**config.mk**
```make
export PLATFORM = asap7
export DESIGN_NAME = exe_muldiv_ctrl
export DESIGN_NICKNAME = d
export VERILOG_FILES = /design/src/rtl/exe_muldiv_ctrl.sv
export SDC_FILE = /design/constraint.sdc
export NUM_CORES = 1
export LEC_CHECK = 0
export BUFFER_PORTS_ARGS = -buffer_cell BUFx4_ASAP7_75t_R
export CAP_MARGIN = 20
export CORE_MARGIN = 1
export CORE_UTILIZATION = 40
export CORNER = TC
export CTS_CLUSTER_SIZE = 14
export DETAILED_ROUTE_END_ITERATION = 8
export PLACE_DENSITY = 0.68
export SLEW_MARGIN = 20
export SYNTH_ARGS = -nofsm -noshare
export SYNTH_HDL_FRONTEND = slang
export SYNTH_SLANG_ARGS = --single-unit
```
**constraint.sdc**
```tcl
# times in ps, capacitances in fF
create_clock -name clock -period 1530 [get_ports clock]
set_input_delay 306 -clock clock [delete_from_list [all_inputs] [get_ports clock]]
set_output_delay 306 -clock clock [all_outputs]
set_load 5 [all_outputs]
```
**src/rtl/exe_muldiv_ctrl.sv**
```systemverilog
// ============================================================================
// Module      : exe_muldiv_ctrl
// Description : Iterative MULT/MULTU/DIV/DIVU sequencer for the EXE stage.
//               Owns HI/LO and stalls the pipeline while an operation is in
//               flight. Optional macro: MULDIV_EARLY_TERM_EN (multiply early
//               termination once the remaining multiplier bits are zero).
// Revision    : 1.0 - initial release
// ============================================================================
`default_nettype none

module exe_muldiv_ctrl #(
    parameter int WIDTH = 32
) (
    input  logic             clock,
    input  logic             reset,
    input  logic             estart,
    input  logic [1:0]       eop,
    input  logic [WIDTH-1:0] ea,
    input  logic [WIDTH-1:0] eb,
    input  logic             emfhi,
    input  logic             emflo,
    output logic             stall,
    output logic             busy,
    output logic [WIDTH-1:0] hi,
    output logic [WIDTH-1:0] lo,
    output logic [WIDTH-1:0] ehilo
);

    localparam int c_CNT_W = $clog2(WIDTH + 1);

    typedef enum logic [1:0] {
        S_IDLE   = 2'd0,
        S_BUSY   = 2'd1,
        S_FINISH = 2'd2
    } state_t;

    state_t                 r_state;
    state_t                 w_next;
    logic                   r_busy;
    logic [WIDTH-1:0]       r_hi;
    logic [WIDTH-1:0]       r_lo;
    logic [c_CNT_W-1:0]     r_cnt;
    logic                   r_is_div;
    logic                   r_neg_q;
    logic                   r_neg_r;
    logic                   r_dbz;
    logic [2*WIDTH-1:0]     r_acc;
    logic [2*WIDTH-1:0]     r_mcand;
    logic [WIDTH-1:0]       r_b;

    logic                   w_a_neg;
    logic                   w_b_neg;
    logic [WIDTH-1:0]       w_a_abs;
    logic [WIDTH-1:0]       w_b_abs;
    logic [2*WIDTH-1:0]     w_mul_acc;
    logic [WIDTH:0]         w_div_hi;
    logic [WIDTH:0]         w_trial;
    logic [2*WIDTH-1:0]     w_div_acc;
    logic [2*WIDTH-1:0]     w_prod_fix;
    logic [WIDTH-1:0]       w_quo;
    logic [WIDTH-1:0]       w_rem;

    // eop[0]==0 selects the signed flavour of both MULT and DIV
    assign w_a_neg = ~eop[0] & ea[WIDTH-1];
    assign w_b_neg = ~eop[0] & eb[WIDTH-1];
    assign w_a_abs = w_a_neg ? -ea : ea;
    assign w_b_abs = w_b_neg ? -eb : eb;

    assign w_mul_acc = r_b[0] ? (r_acc + r_mcand) : r_acc;

    // r_acc holds {remainder, dividend/quotient}; trial-subtract on the shifted remainder
    assign w_div_hi  = r_acc[2*WIDTH-1:WIDTH-1];
    assign w_trial   = w_div_hi - {1'b0, r_b};
    assign w_div_acc = w_trial[WIDTH] ? {r_acc[2*WIDTH-2:0], 1'b0}
                                      : {w_trial[WIDTH-1:0], r_acc[WIDTH-2:0], 1'b1};

    assign w_prod_fix = r_neg_q ? -r_acc : r_acc;
    assign w_quo      = r_dbz ? {WIDTH{1'b1}}
                              : (r_neg_q ? -r_acc[WIDTH-1:0] : r_acc[WIDTH-1:0]);
    assign w_rem      = r_neg_r ? -r_acc[2*WIDTH-1:WIDTH] : r_acc[2*WIDTH-1:WIDTH];

    always_comb begin
        w_next = r_state;
        case (r_state)
            S_IDLE: begin
                if (estart) begin
                    w_next = S_BUSY;
                end
            end
            S_BUSY: begin
                if (r_cnt == c_CNT_W'(1)) begin
                    w_next = S_FINISH;
                end
`ifdef MULDIV_EARLY_TERM_EN
                else if (!r_is_div && (r_b[WIDTH-1:1] == '0)) begin
                    w_next = S_FINISH;
                end
`endif
            end
            S_FINISH: w_next = S_IDLE;
            default:  w_next = S_IDLE;
        endcase
    end

    always_ff @(posedge clock) begin
        if (reset) begin
            r_state  <= S_IDLE;
            r_busy   <= 1'b0;
            r_hi     <= '0;
            r_lo     <= '0;
            r_cnt    <= '0;
            r_is_div <= 1'b0;
            r_neg_q  <= 1'b0;
            r_neg_r  <= 1'b0;
            r_dbz    <= 1'b0;
            r_acc    <= '0;
            r_mcand  <= '0;
            r_b      <= '0;
        end else begin
            r_state <= w_next;
            r_busy  <= (w_next != S_IDLE);
            case (r_state)
                S_IDLE: begin
                    if (estart) begin
                        r_is_div <= eop[1];
                        r_neg_q  <= w_a_neg ^ w_b_neg;
                        r_neg_r  <= w_a_neg;
                        r_dbz    <= (eb == '0);
                        r_cnt    <= c_CNT_W'(WIDTH);
                        r_b      <= w_b_abs;
                        r_mcand  <= {{WIDTH{1'b0}}, w_a_abs};
                        r_acc    <= eop[1] ? {{WIDTH{1'b0}}, w_a_abs} : '0;
                    end
                end
                S_BUSY: begin
                    r_cnt <= r_cnt - c_CNT_W'(1);
                    if (r_is_div) begin
                        r_acc <= w_div_acc;
                    end else begin
                        r_acc   <= w_mul_acc;
                        r_mcand <= r_mcand << 1;
                        r_b     <= r_b >> 1;
                    end
                end
                S_FINISH: begin
                    if (r_is_div) begin
                        r_hi <= w_rem;
                        r_lo <= w_quo;
                    end else begin
                        r_hi <= w_prod_fix[2*WIDTH-1:WIDTH];
                        r_lo <= w_prod_fix[WIDTH-1:0];
                    end
                end
                default: ;
            endcase
        end
    end

    assign busy  = r_busy;
    assign hi    = r_hi;
    assign lo    = r_lo;
    assign stall = (r_state != S_IDLE) & (estart | emfhi | emflo);
    assign ehilo = emfhi ? r_hi : r_lo;

endmodule

`default_nettype wire
```
==> results of run 1 <==
## metal layers
| layer | part of all wire (%) | up-vias |
|---|---|---|
| M7 | 0 | - |
| M6 | 0 | 0 |
| M5 | 1.5 | 2 |
| M4 | 13 | 89 |
| M3 | 42 | 1825 |
| M2 | 43 | 14736 |
| M1 | - | 9969 |
## cells by family (layout without fill, tap and decap cells)
group | count (synthesis) | count (layout) | synth area share (%)
AOI/OAI and AO/OA | 894 | 894 | 30.1
adders and majority gates | 84 | 84 | 3.28
buffers and inverters | 466 | 436 | 8.06
xor gates and xnor gates | 313 | 313 | 14.7
DFF | 237 | 237 | 20.3
and+or+nand+nor | 890 | 890 | 23.6
## per-stage QoR
step,std cells,hold slack [ps]
final,3122,66.6
after global routing,3122,69.9
after CTS,3122,66.1
after detailed placement,3093,65.6
after global placement,3093,65.0
after floorplan,2884,63.5
## where the power goes
group          switching, W  internal, W
clock             0.0000712    0.0000919
sequential        0.0000287     0.000203
combinational      0.000120     0.000133
## critical path: stages
cell and delay [ps]:
BUFx4 63, OR3x1 50, OA21x2 18, BUFx4 31
## how the worst min path moves through the flow
stage	startpoint	endpoint
after global placement	r_cnt[0]$_SDFFE_PP0P_	r_cnt[0]$_SDFFE_PP0P_
final	r_cnt[0]$_SDFFE_PP0P_	r_cnt[0]$_SDFFE_PP0P_
after global routing	r_cnt[0]$_SDFFE_PP0P_	r_cnt[0]$_SDFFE_PP0P_
after floorplan	r_cnt[0]$_SDFFE_PP0P_	r_cnt[0]$_SDFFE_PP0P_
after CTS	r_cnt[0]$_SDFFE_PP0P_	r_cnt[0]$_SDFFE_PP0P_
after detailed placement	r_cnt[0]$_SDFFE_PP0P_	r_cnt[0]$_SDFFE_PP0P_
## state kept, by name, summed over array words and instances, names as in the netlist
signal,count
r_neg_r,1
busy,1
r_neg_q,1
r_cnt,6
lo,32
r_state,2
r_dbz,1
r_b,32
r_mcand,64
r_acc,64
hi,32
r_is_div,1
## area by class of cell
type	count	area, µm²	share of cell area (%)
Clock buffer	29	6.88	1.93
Sequential cell	237	69.1	19.4
Timing Repair Buffer	184	18.7	5.23
Tap cell	268	7.81	2.19
Multi-Input combinational cell	2181	244	68.5
Inverter	223	9.80	2.75
## placed cells by master (no fill, tap or decap), types with 4 or more instances in the layout
cell / instances
AND2x2: 229
AND3x1: 113
AND4x1: 48
AND5x1: 18
AO211x2: 4
AO21x1: 212
AO221x1: 68
AO22x1: 13
AO32x1: 35
AOI211x1: 32
AOI21x1: 25
AOI22x1: 5
BUFx16f: 18
BUFx2: 8
BUFx3: 14
BUFx4: 168
DFFHQNx1: 236
INVx1: 221
MAJx2: 82
NAND2x1: 191
NAND3x1: 7
NOR2x1: 85
NOR3x1: 4
OA211x2: 139
OA21x2: 223
OA22x2: 10
OA31x2: 10
OAI21x1: 70
OAI22x1: 40
OR2x2: 94
OR3x1: 79
OR4x1: 15
OR5x1: 7
XNOR2x2: 208
XOR2x2: 104
==> summary.txt, run 1 <==
Route
  – Total Routed Length: 9190 µm
  – Via count: 26.6k
  – Antenna Nets Post-Route: 0
  – Iteration-0 DRC Markers: 768
  – DRC: 0
  – First-pass DRT Iterations: 4
  – M4 routed WL: 1190 µm
  – Wl on M2: 3990 µm
  – DR WL M3: 3870 µm
  – Via/cell ratio: 8.53
  – Post-DR wirelength/cell: 2.94 µm

Power and ir drop
  – Total power: 0.000648 W
  – Leakage: 352 nW
  – Peak supply drop: 885 µV
  – Power per Cell Area: 1820 mW/mm²

Global routing
  – Vias in the first global route: 22.2k
  – GRT Max-Usage Layer: M2
  – Largest net degree at the start of global routing: 97
  – Total track usage: 10.9%
  – GR Util M4: 3.48%
  – Congestion Overflow GR: 0
  – M2 usage: 29.9%
  – First-pass GRT wire length: 13300 µm
  – M3 GRT Util: 18.9%

Clock tree
  – # hold bufs at CTS: 0
  – CTS Root Cell: BUFx8
  – Setup bufs post-CTS: 0
  – CTS tree: done
  – Clk slew on worst S/H paths: 13 ps
  – CTS Buf Count: 20
  – Clock sinks: 237
  – Max H-tree Level: 1
  – Post-CTS sizing: 0
  – Max clock buf depth: 3
  – Worst skew pair latency: 93 ps

Critical path
  – Worst path required time: 1224 ps
  – Data arrival, critical path: 487 ps
  – CP max FO: 65
  – Critical Path End Type: primary output
  – CP Launch Type: primary input
  – R2R depth: 11
  – Setup CP Type: primary input to primary output
  – R2R Setup Slk: 897 ps
  – Worst setup endpoint: stall
  – Reg-to-reg endpoint: r_acc[49]$_SDFFE_PP0P_
  – R2R Path Start: r_acc[56]$_SDFFE_PP0P_
  – Critical Path Start: emfhi

Finish
  – Antenna diodes: 0
  – Fillers: 4257
  – Area Overhead vs Synth: 4.60%
  – Fin util: 42.3%
  – Design area: 357 µm²
  – Share of layout cells above drive strength 1: 46.4%
  – Final #Nets: 2920

Run status
  – Status: finished clean

Worst hold path
  – Hold crit path type: register to register
  – Hold path depth: 2

Timing
  – Final Skew: 10.1 ps
  – Worst-Margin Slew: 257 ps
  – RSZ-0062 raised after global routing: false
  – Worst slew margin: 19.6%
  – Final worst setup slack: 737 ps
  – Minimum clock period: 793 ps
  – Final Hold Vio Count: 0
  – Post-route clock period utilization: 51.8%
  – Final Slew Violations: 0
  – Fin Setup TNS: 0 ps
  – Finish-stage setup viols: 0
  – Fmax: 1260 MHz

Synth
  – Cells after Synth: 2884
  – Register area share after synthesis: 20.3%
  – Post-Syn Area per Cell: 0.118 µm²
  – Synth async-reset ratio: 0%
  – Synth warnings: 1
  – Count leader, synth: BUFx2
  – Synth top area share: 20.3%
  – Register bit total from synthesis: 237
  – Number of distinct library cells after synthesis: 40
  – Largest cells by area after synthesis: DFFHQNx1, XNOR2x2, OA21x2
  – Net Count, Synth: 2957
  – Predominant post-synthesis flop cell: DFFHQNx1
  – Synthesized area: 341 µm²
  – Top cells by count, synth: BUFx2, DFFHQNx1, AND2x2
  – Largest area contributor in the netlist: DFFHQNx1

Placement
  – Place WS: 736 ps
  – Placed Area: 350 µm²
  – Hpwl dp: 7080 µm
  – Port buffer count: 168
  – Placer Congestion: 0.621

Floorplanning
  – DIE AREA: 973 µm²
  – Initial Util: 40.5%
  – Die W: 31.2 µm
  – Die H: 31.2 µm
  – Row count: 107
  – CORE AREA: 842 µm²
  – Io pins: 169

Run
  – Number of max-cap violations: 0
Note: power is estimated with default switching activity, not from simulation.
==> inputs of run 2 (changes only) <==
PLACE_DENSITY = 0.7   (was 0.68)
clock period = 695 ps   (was 1530 ps; I/O delays follow)
==> run 2 against run 1 <==
Compared with the run above:
- global-route usage shrank 0.063 points
- combinational power grew 120%
- clock power grew 130%
- routed wire length shrank 1.0%
- largest cell class unchanged
- cell area grew 1.0%
- sequential cell count is the same
- sequential power grew 120%
- first-iteration DRC count grew 9.2%
- sequential share of layout area shrank 0.20 points
- core utilization grew 0.43 points
- die area is the same
==> summary.txt, run 2 (same netlist as run 1, synthesis figures left out) <==
Run status
  – Status: finished clean

Clock tree
  – Max H-tree Level: 1
  – CTS tree: done
  – Worst skew pair latency: 95 ps
  – Post-CTS sizing: 0
  – CTS Buf Count: 21
  – Clock sinks: 237
  – Max clock buf depth: 3
  – # hold bufs at CTS: 0
  – Setup bufs post-CTS: 0
  – CTS Root Cell: BUFx8
  – Clk slew on worst S/H paths: 14 ps

Route
  – Antenna Nets Post-Route: 0
  – Iteration-0 DRC Markers: 839
  – Via/cell ratio: 8.52
  – First-pass DRT Iterations: 4
  – Total Routed Length: 9090 µm
  – DRC: 0
  – Via count: 26.9k
  – Post-DR wirelength/cell: 2.89 µm

Floorplanning
  – DIE AREA: 973 µm²
  – CORE AREA: 842 µm²
  – Io pins: 169
  – Die W: 31.2 µm
  – Row count: 107
  – Die H: 31.2 µm
  – Initial Util: 40.5%

Timing
  – Worst-Margin Slew: 226 ps
  – Post-route clock period utilization: 80.1%
  – Minimum clock period: 557 ps
  – RSZ-0062 raised after global routing: false
  – Final Slew Violations: 0
  – Final Hold Vio Count: 0
  – Finish-stage setup viols: 0
  – Final Skew: 11.1 ps
  – Worst slew margin: 29.4%
  – Fin Setup TNS: 0 ps
  – Fmax: 1800 MHz

Finish
  – Share of layout cells above drive strength 1: 46.9%
  – Most common cell after layout, fill and taps aside: DFFHQNx1
  – Area Overhead vs Synth: 5.67%
  – Fin util: 42.8%
  – Final #Nets: 2945
  – Design area: 360 µm²
  – Largest regs: r_acc (64), r_mcand (64)
  – Most frequent cells in the layout: DFFHQNx1, AND2x2, OA21x2
  – Antenna diodes: 0

Placement
  – Placer Congestion: 0.618
  – Hpwl dp: 7140 µm
  – Port buffer count: 168
  – Placed Area: 352 µm²

Critical path
  – Data arrival, critical path: 642 ps
  – Setup CP Type: register to register
  – CP max FO: 30
  – R2R Path Start: r_acc[31]$_SDFFE_PP0P_
  – Critical Path End Type: register
  – Worst path required time: 780 ps
  – R2R Setup Slk: 138 ps
  – R2R depth: 13
  – Reg-to-reg endpoint: r_acc[46]$_SDFFE_PP0P_
  – CP Launch Type: register

Global routing
  – First-pass GRT wire length: 13300 µm
  – Largest net degree at the start of global routing: 77
  – Vias in the first global route: 22.7k
  – Congestion Overflow GR: 0
  – Total track usage: 10.8%

Worst hold path
  – Hold Crit Start: r_cnt[0]$_SDFFE_PP0P_
  – Hold crit path type: register to register
  – Hold EP: r_cnt[0]$_SDFFE_PP0P_
  – Hold path depth: 2

Power and ir drop
  – Power per Cell Area: 4010 mW/mm²
  – Leakage: 359 nW
  – Peak supply drop: 1870 µV

Run
  – Number of max-cap violations: 0
==> run 2: cell types whose count changed in the layout (fill, tap and decap cells not counted), sizes merged <==
cell,delta
BUF,+25
INV,+2
CKINVDC,+1
==> run 2: how the worst max path moves through the flow <==
| stage | start | end | slack [ps] | depth (start not counted) |
|---|---|---|---|---|
| finish | r_acc[31]$_SDFFE_PP0P_ | r_acc[46]$_SDFFE_PP0P_ | 138 | 13 |
| global route | r_acc[31]$_SDFFE_PP0P_ | r_acc[46]$_SDFFE_PP0P_ | 130 | 13 |
| CTS | r_acc[31]$_SDFFE_PP0P_ | r_acc[44]$_SDFFE_PP0P_ | 148 | 13 |
| detailed placement | ea[3] | r_acc[30]$_SDFFE_PP0P_ | 68 | 12 |
| global placement | ea[3] | r_acc[29]$_SDFFE_PP0P_ | 71 | 12 |
| floorplan | ea[3] | r_acc[29]$_SDFFE_PP0P_ | 118 | 11 |
==> run 2: routing by layer <==
metal  track usage [%]  routed length, µm  share of wire [%]
M4                3.57               1240                 14
M7                   0                  0                  0
M2                29.5               3890                 43
M5                1.33                155                1.7
M6                   0                  0                  0
M3                18.7               3820                 42
==> run 2: report_power, final <==
part	leakage, nW	total (W)	internal (W)	switching, W
Sequential	52.7	0.000509	0.000446	0.0000633
Combinational	295	0.000564	0.000297	0.000267
Clock	11.0	0.000371	0.000207	0.000164
==> run 2: area by class of cell <==
type / count / area (µm²)
clock buffer: 30 / 6.95
sequential: 237 / 69.1
timing repair buffer: 208 / 21.7
fill: 4237 / 482
inverter: 223 / 9.80
tap: 268 / 7.81
multi-input combinational: 2181 / 244
clock inverter: 3 / 0.539
==> run 2: critical path, stage by stage (launching register included) <==
cell and delay (ps):
DFFHQNx1 85, AND2x2 42, FAx1 32, MAJx2 34, OA211x2 30, NOR2x1 16
OA21x2 31, OA211x2 33, XOR2x2 55, BUFx3 56, AND2x2 32, XNOR2x2 34
OA211x2 31, AO32x1 30
==> run 2: metrics by stage <==
step / worst slack [ps] / std cells / hold slack, ps / total power, W
floorplan: 118 / 2884 / 63.5 / 0.00100
global placement: 70.6 / 3114 / 64.9 / 0.00107
detailed placement: 68.4 / 3114 / 65.9 / 0.00107
CTS: 148 / 3147 / 66.2 / 0.00144
global route: 130 / 3150 / 68.3 / 0.00148
finish: 138 / 3150 / 66.4 / 0.00144
==> inputs of run 3 (changes only) <==
PLACE_DENSITY = 0.68   (was 0.7)
clock period = 570 ps   (was 695 ps; I/O delays follow)
==> run 3 against run 2 <==
Compared with the run above:
- core utilization grew 0.42 points
- total power grew 20%
- critical path type unchanged
- critical path depth grew 1
- global-route usage grew 0.10 points
- sequential power grew 20%
- register-to-register slack lost 85 ps
- clock-buffer cell count shrank 8
- largest cell class unchanged
- largest power group unchanged
==> summary.txt, run 3 (same netlist as run 1, synthesis figures left out) <==
Clock tree
  – Max clock buf depth: 3
  – Clock sinks: 237
  – CTS Root Cell: BUFx8
  – Max H-tree Level: 1
  – Setup bufs post-CTS: 0
  – Post-CTS sizing: 0
  – Clk slew on worst S/H paths: 13 ps
  – CTS Buf Count: 20
  – CTS tree: done
  – Worst skew pair latency: 91 ps
  – # hold bufs at CTS: 0

Critical path
  – R2R Path Start: r_b[0]$_SDFFE_PP0P_
  – Critical Path Slowest Stage Cell: DFFHQNx1
  – Worst path required time: 654 ps
  – Critical Path Start: r_b[0]$_SDFFE_PP0P_
  – CP Launch Type: register
  – CP max FO: 19
  – Setup CP Type: register to register
  – Max stage delay on crit path: 62 ps
  – Critical Path End Type: register
  – Data arrival, critical path: 601 ps
  – Cell Chain, Critical Path: INVx1, AND2x2, FAx1, MAJx2, OA211x2, NOR2x1, OA21x2, OA211x2, XOR2x2, BUFx3, AND2x2, XNOR2x2, AO32x1, AO21x1

Floorplanning
  – Row count: 107
  – Die H: 31.2 µm
  – Die W: 31.2 µm
  – DIE AREA: 973 µm²
  – Io pins: 169
  – CORE AREA: 842 µm²
  – Initial Util: 40.5%

Timing
  – Fmax: 1930 MHz
  – Post-route clock period utilization: 90.7%
  – Final Slew Violations: 0
  – Worst slew margin: 25.5%
  – Fin Setup TNS: 0 ps
  – Minimum clock period: 517 ps
  – Final Hold Vio Count: 0
  – RSZ-0062 raised after global routing: false
  – Worst-Margin Slew: 238 ps
  – Tightest hold margin: 65.3 ps
  – Finish-stage setup viols: 0
  – Final Skew: 8.90 ps

Route
  – Wl on M2: 4010 µm
  – Via/cell ratio: 8.42
  – Via count: 26.9k
  – DRC: 0
  – Total Routed Length: 9220 µm
  – Antenna Nets Post-Route: 0
  – M4 routed WL: 1280 µm
  – First-pass DRT Iterations: 7
  – DR WL M3: 3800 µm
  – Iteration-0 DRC Markers: 756
  – Post-DR wirelength/cell: 2.88 µm

Global routing
  – Vias in the first global route: 22.6k
  – First-pass GRT wire length: 13400 µm
  – Largest net degree at the start of global routing: 101
  – GRT Max-Usage Layer: M2
  – Total track usage: 10.9%
  – GR Util M4: 3.41%
  – M3 GRT Util: 18.6%
  – Congestion Overflow GR: 0
  – M2 usage: 30.5%

Finish
  – Area Overhead vs Synth: 6.72%
  – Design area: 364 µm²
  – Largest regs: r_acc (64), r_mcand (64)
  – Antenna diodes: 0
  – Fin cells: 3196
  – Most common cell after layout, fill and taps aside: DFFHQNx1
  – Most frequent cells in the layout: DFFHQNx1, AND2x2, OA21x2
  – Final #Nets: 3001
  – Share of layout cells above drive strength 1: 47.8%

Placement
  – Hpwl dp: 7270 µm
  – Placed Area: 357 µm²
  – Port buffer count: 168
  – Placer Congestion: 0.622
  – Dpl cells: 3173

Power and ir drop
  – Total power: 0.00174 W
  – Power per Cell Area: 4780 mW/mm²
  – Leakage: 368 nW
  – Peak supply drop: 2290 µV

Run
  – Number of max-cap violations: 0

Worst hold path
  – Hold Crit Start: r_cnt[0]$_SDFFE_PP0P_
  – Hold crit path type: register to register

Run status
  – Status: finished clean
## run 3: cell count changes in the layout (fill, tap and decap cells not counted)
cell / previous run / this run
BUFx10: 0 / 1
INVx3: 2 / 1
CKINVDCx5p33: 1 / 0
BUFx16f: 19 / 18
BUFx2: 9 / 1
INVx8: 1 / 0
BUFx12f: 1 / 0
BUFx3: 32 / 90
## run 3: worst max-delay path: cells and delay by family (launching register included)
kind,cells,cell delay [ps]
AOI/OAI and AO/OA,5,148
xor gates and xnor gates,2,94
and+or+nand+nor,3,70
buffers and inverters,2,69
adders and majority gates,2,64
DFF,1,62
## run 3: final timing paths
kind | endpoint | slack (ps) | depth (start not counted)
worst max-delay path | r_acc[53]$_SDFFE_PP0P_ | 53 | 14
worst min-delay path | r_cnt[0]$_SDFFE_PP0P_ | 65 | 2
worst max register to register | r_acc[53]$_SDFFE_PP0P_ | 53 | 14
worst min register to register | r_cnt[0]$_SDFFE_PP0P_ | 65 | 2
## run 3: final cells by class
class	count	area [µm²]
Inverter	223	9.80
Tap cell	268	7.81
Sequential cell	237	69.1
Clock buffer	22	6.37
Timing Repair Buffer	265	26.4
Multi-Input combinational cell	2181	244
Fill cell	4295	479
## run 3: metal layers
layer / vias up / share of wire [%]
M1: 10123 / -
M6: 0 / 0
M4: 97 / 14
M3: 1859 / 41
M7: - / 0
M2: 14825 / 44
M5: 0 / 1.3
## run 3: report_power, final
group,internal [W],leakage (nW),switching (W)
clock network,0.000235,9.99,0.000189
registers,0.000544,52.7,0.0000649
logic,0.000367,305,0.000339
total,0.00115,368,0.000593
## run 3: metrics by stage
stage,setup WS [ps],utilization [%]
2_1_floorplan,17.8,-
3_3_place_gp,-4.77,42.4
3_5_place_dp,-7.29,42.4
4_1_cts,54.7,43.1
5_1_grt,35.4,43.2
6_report,53.2,43.2
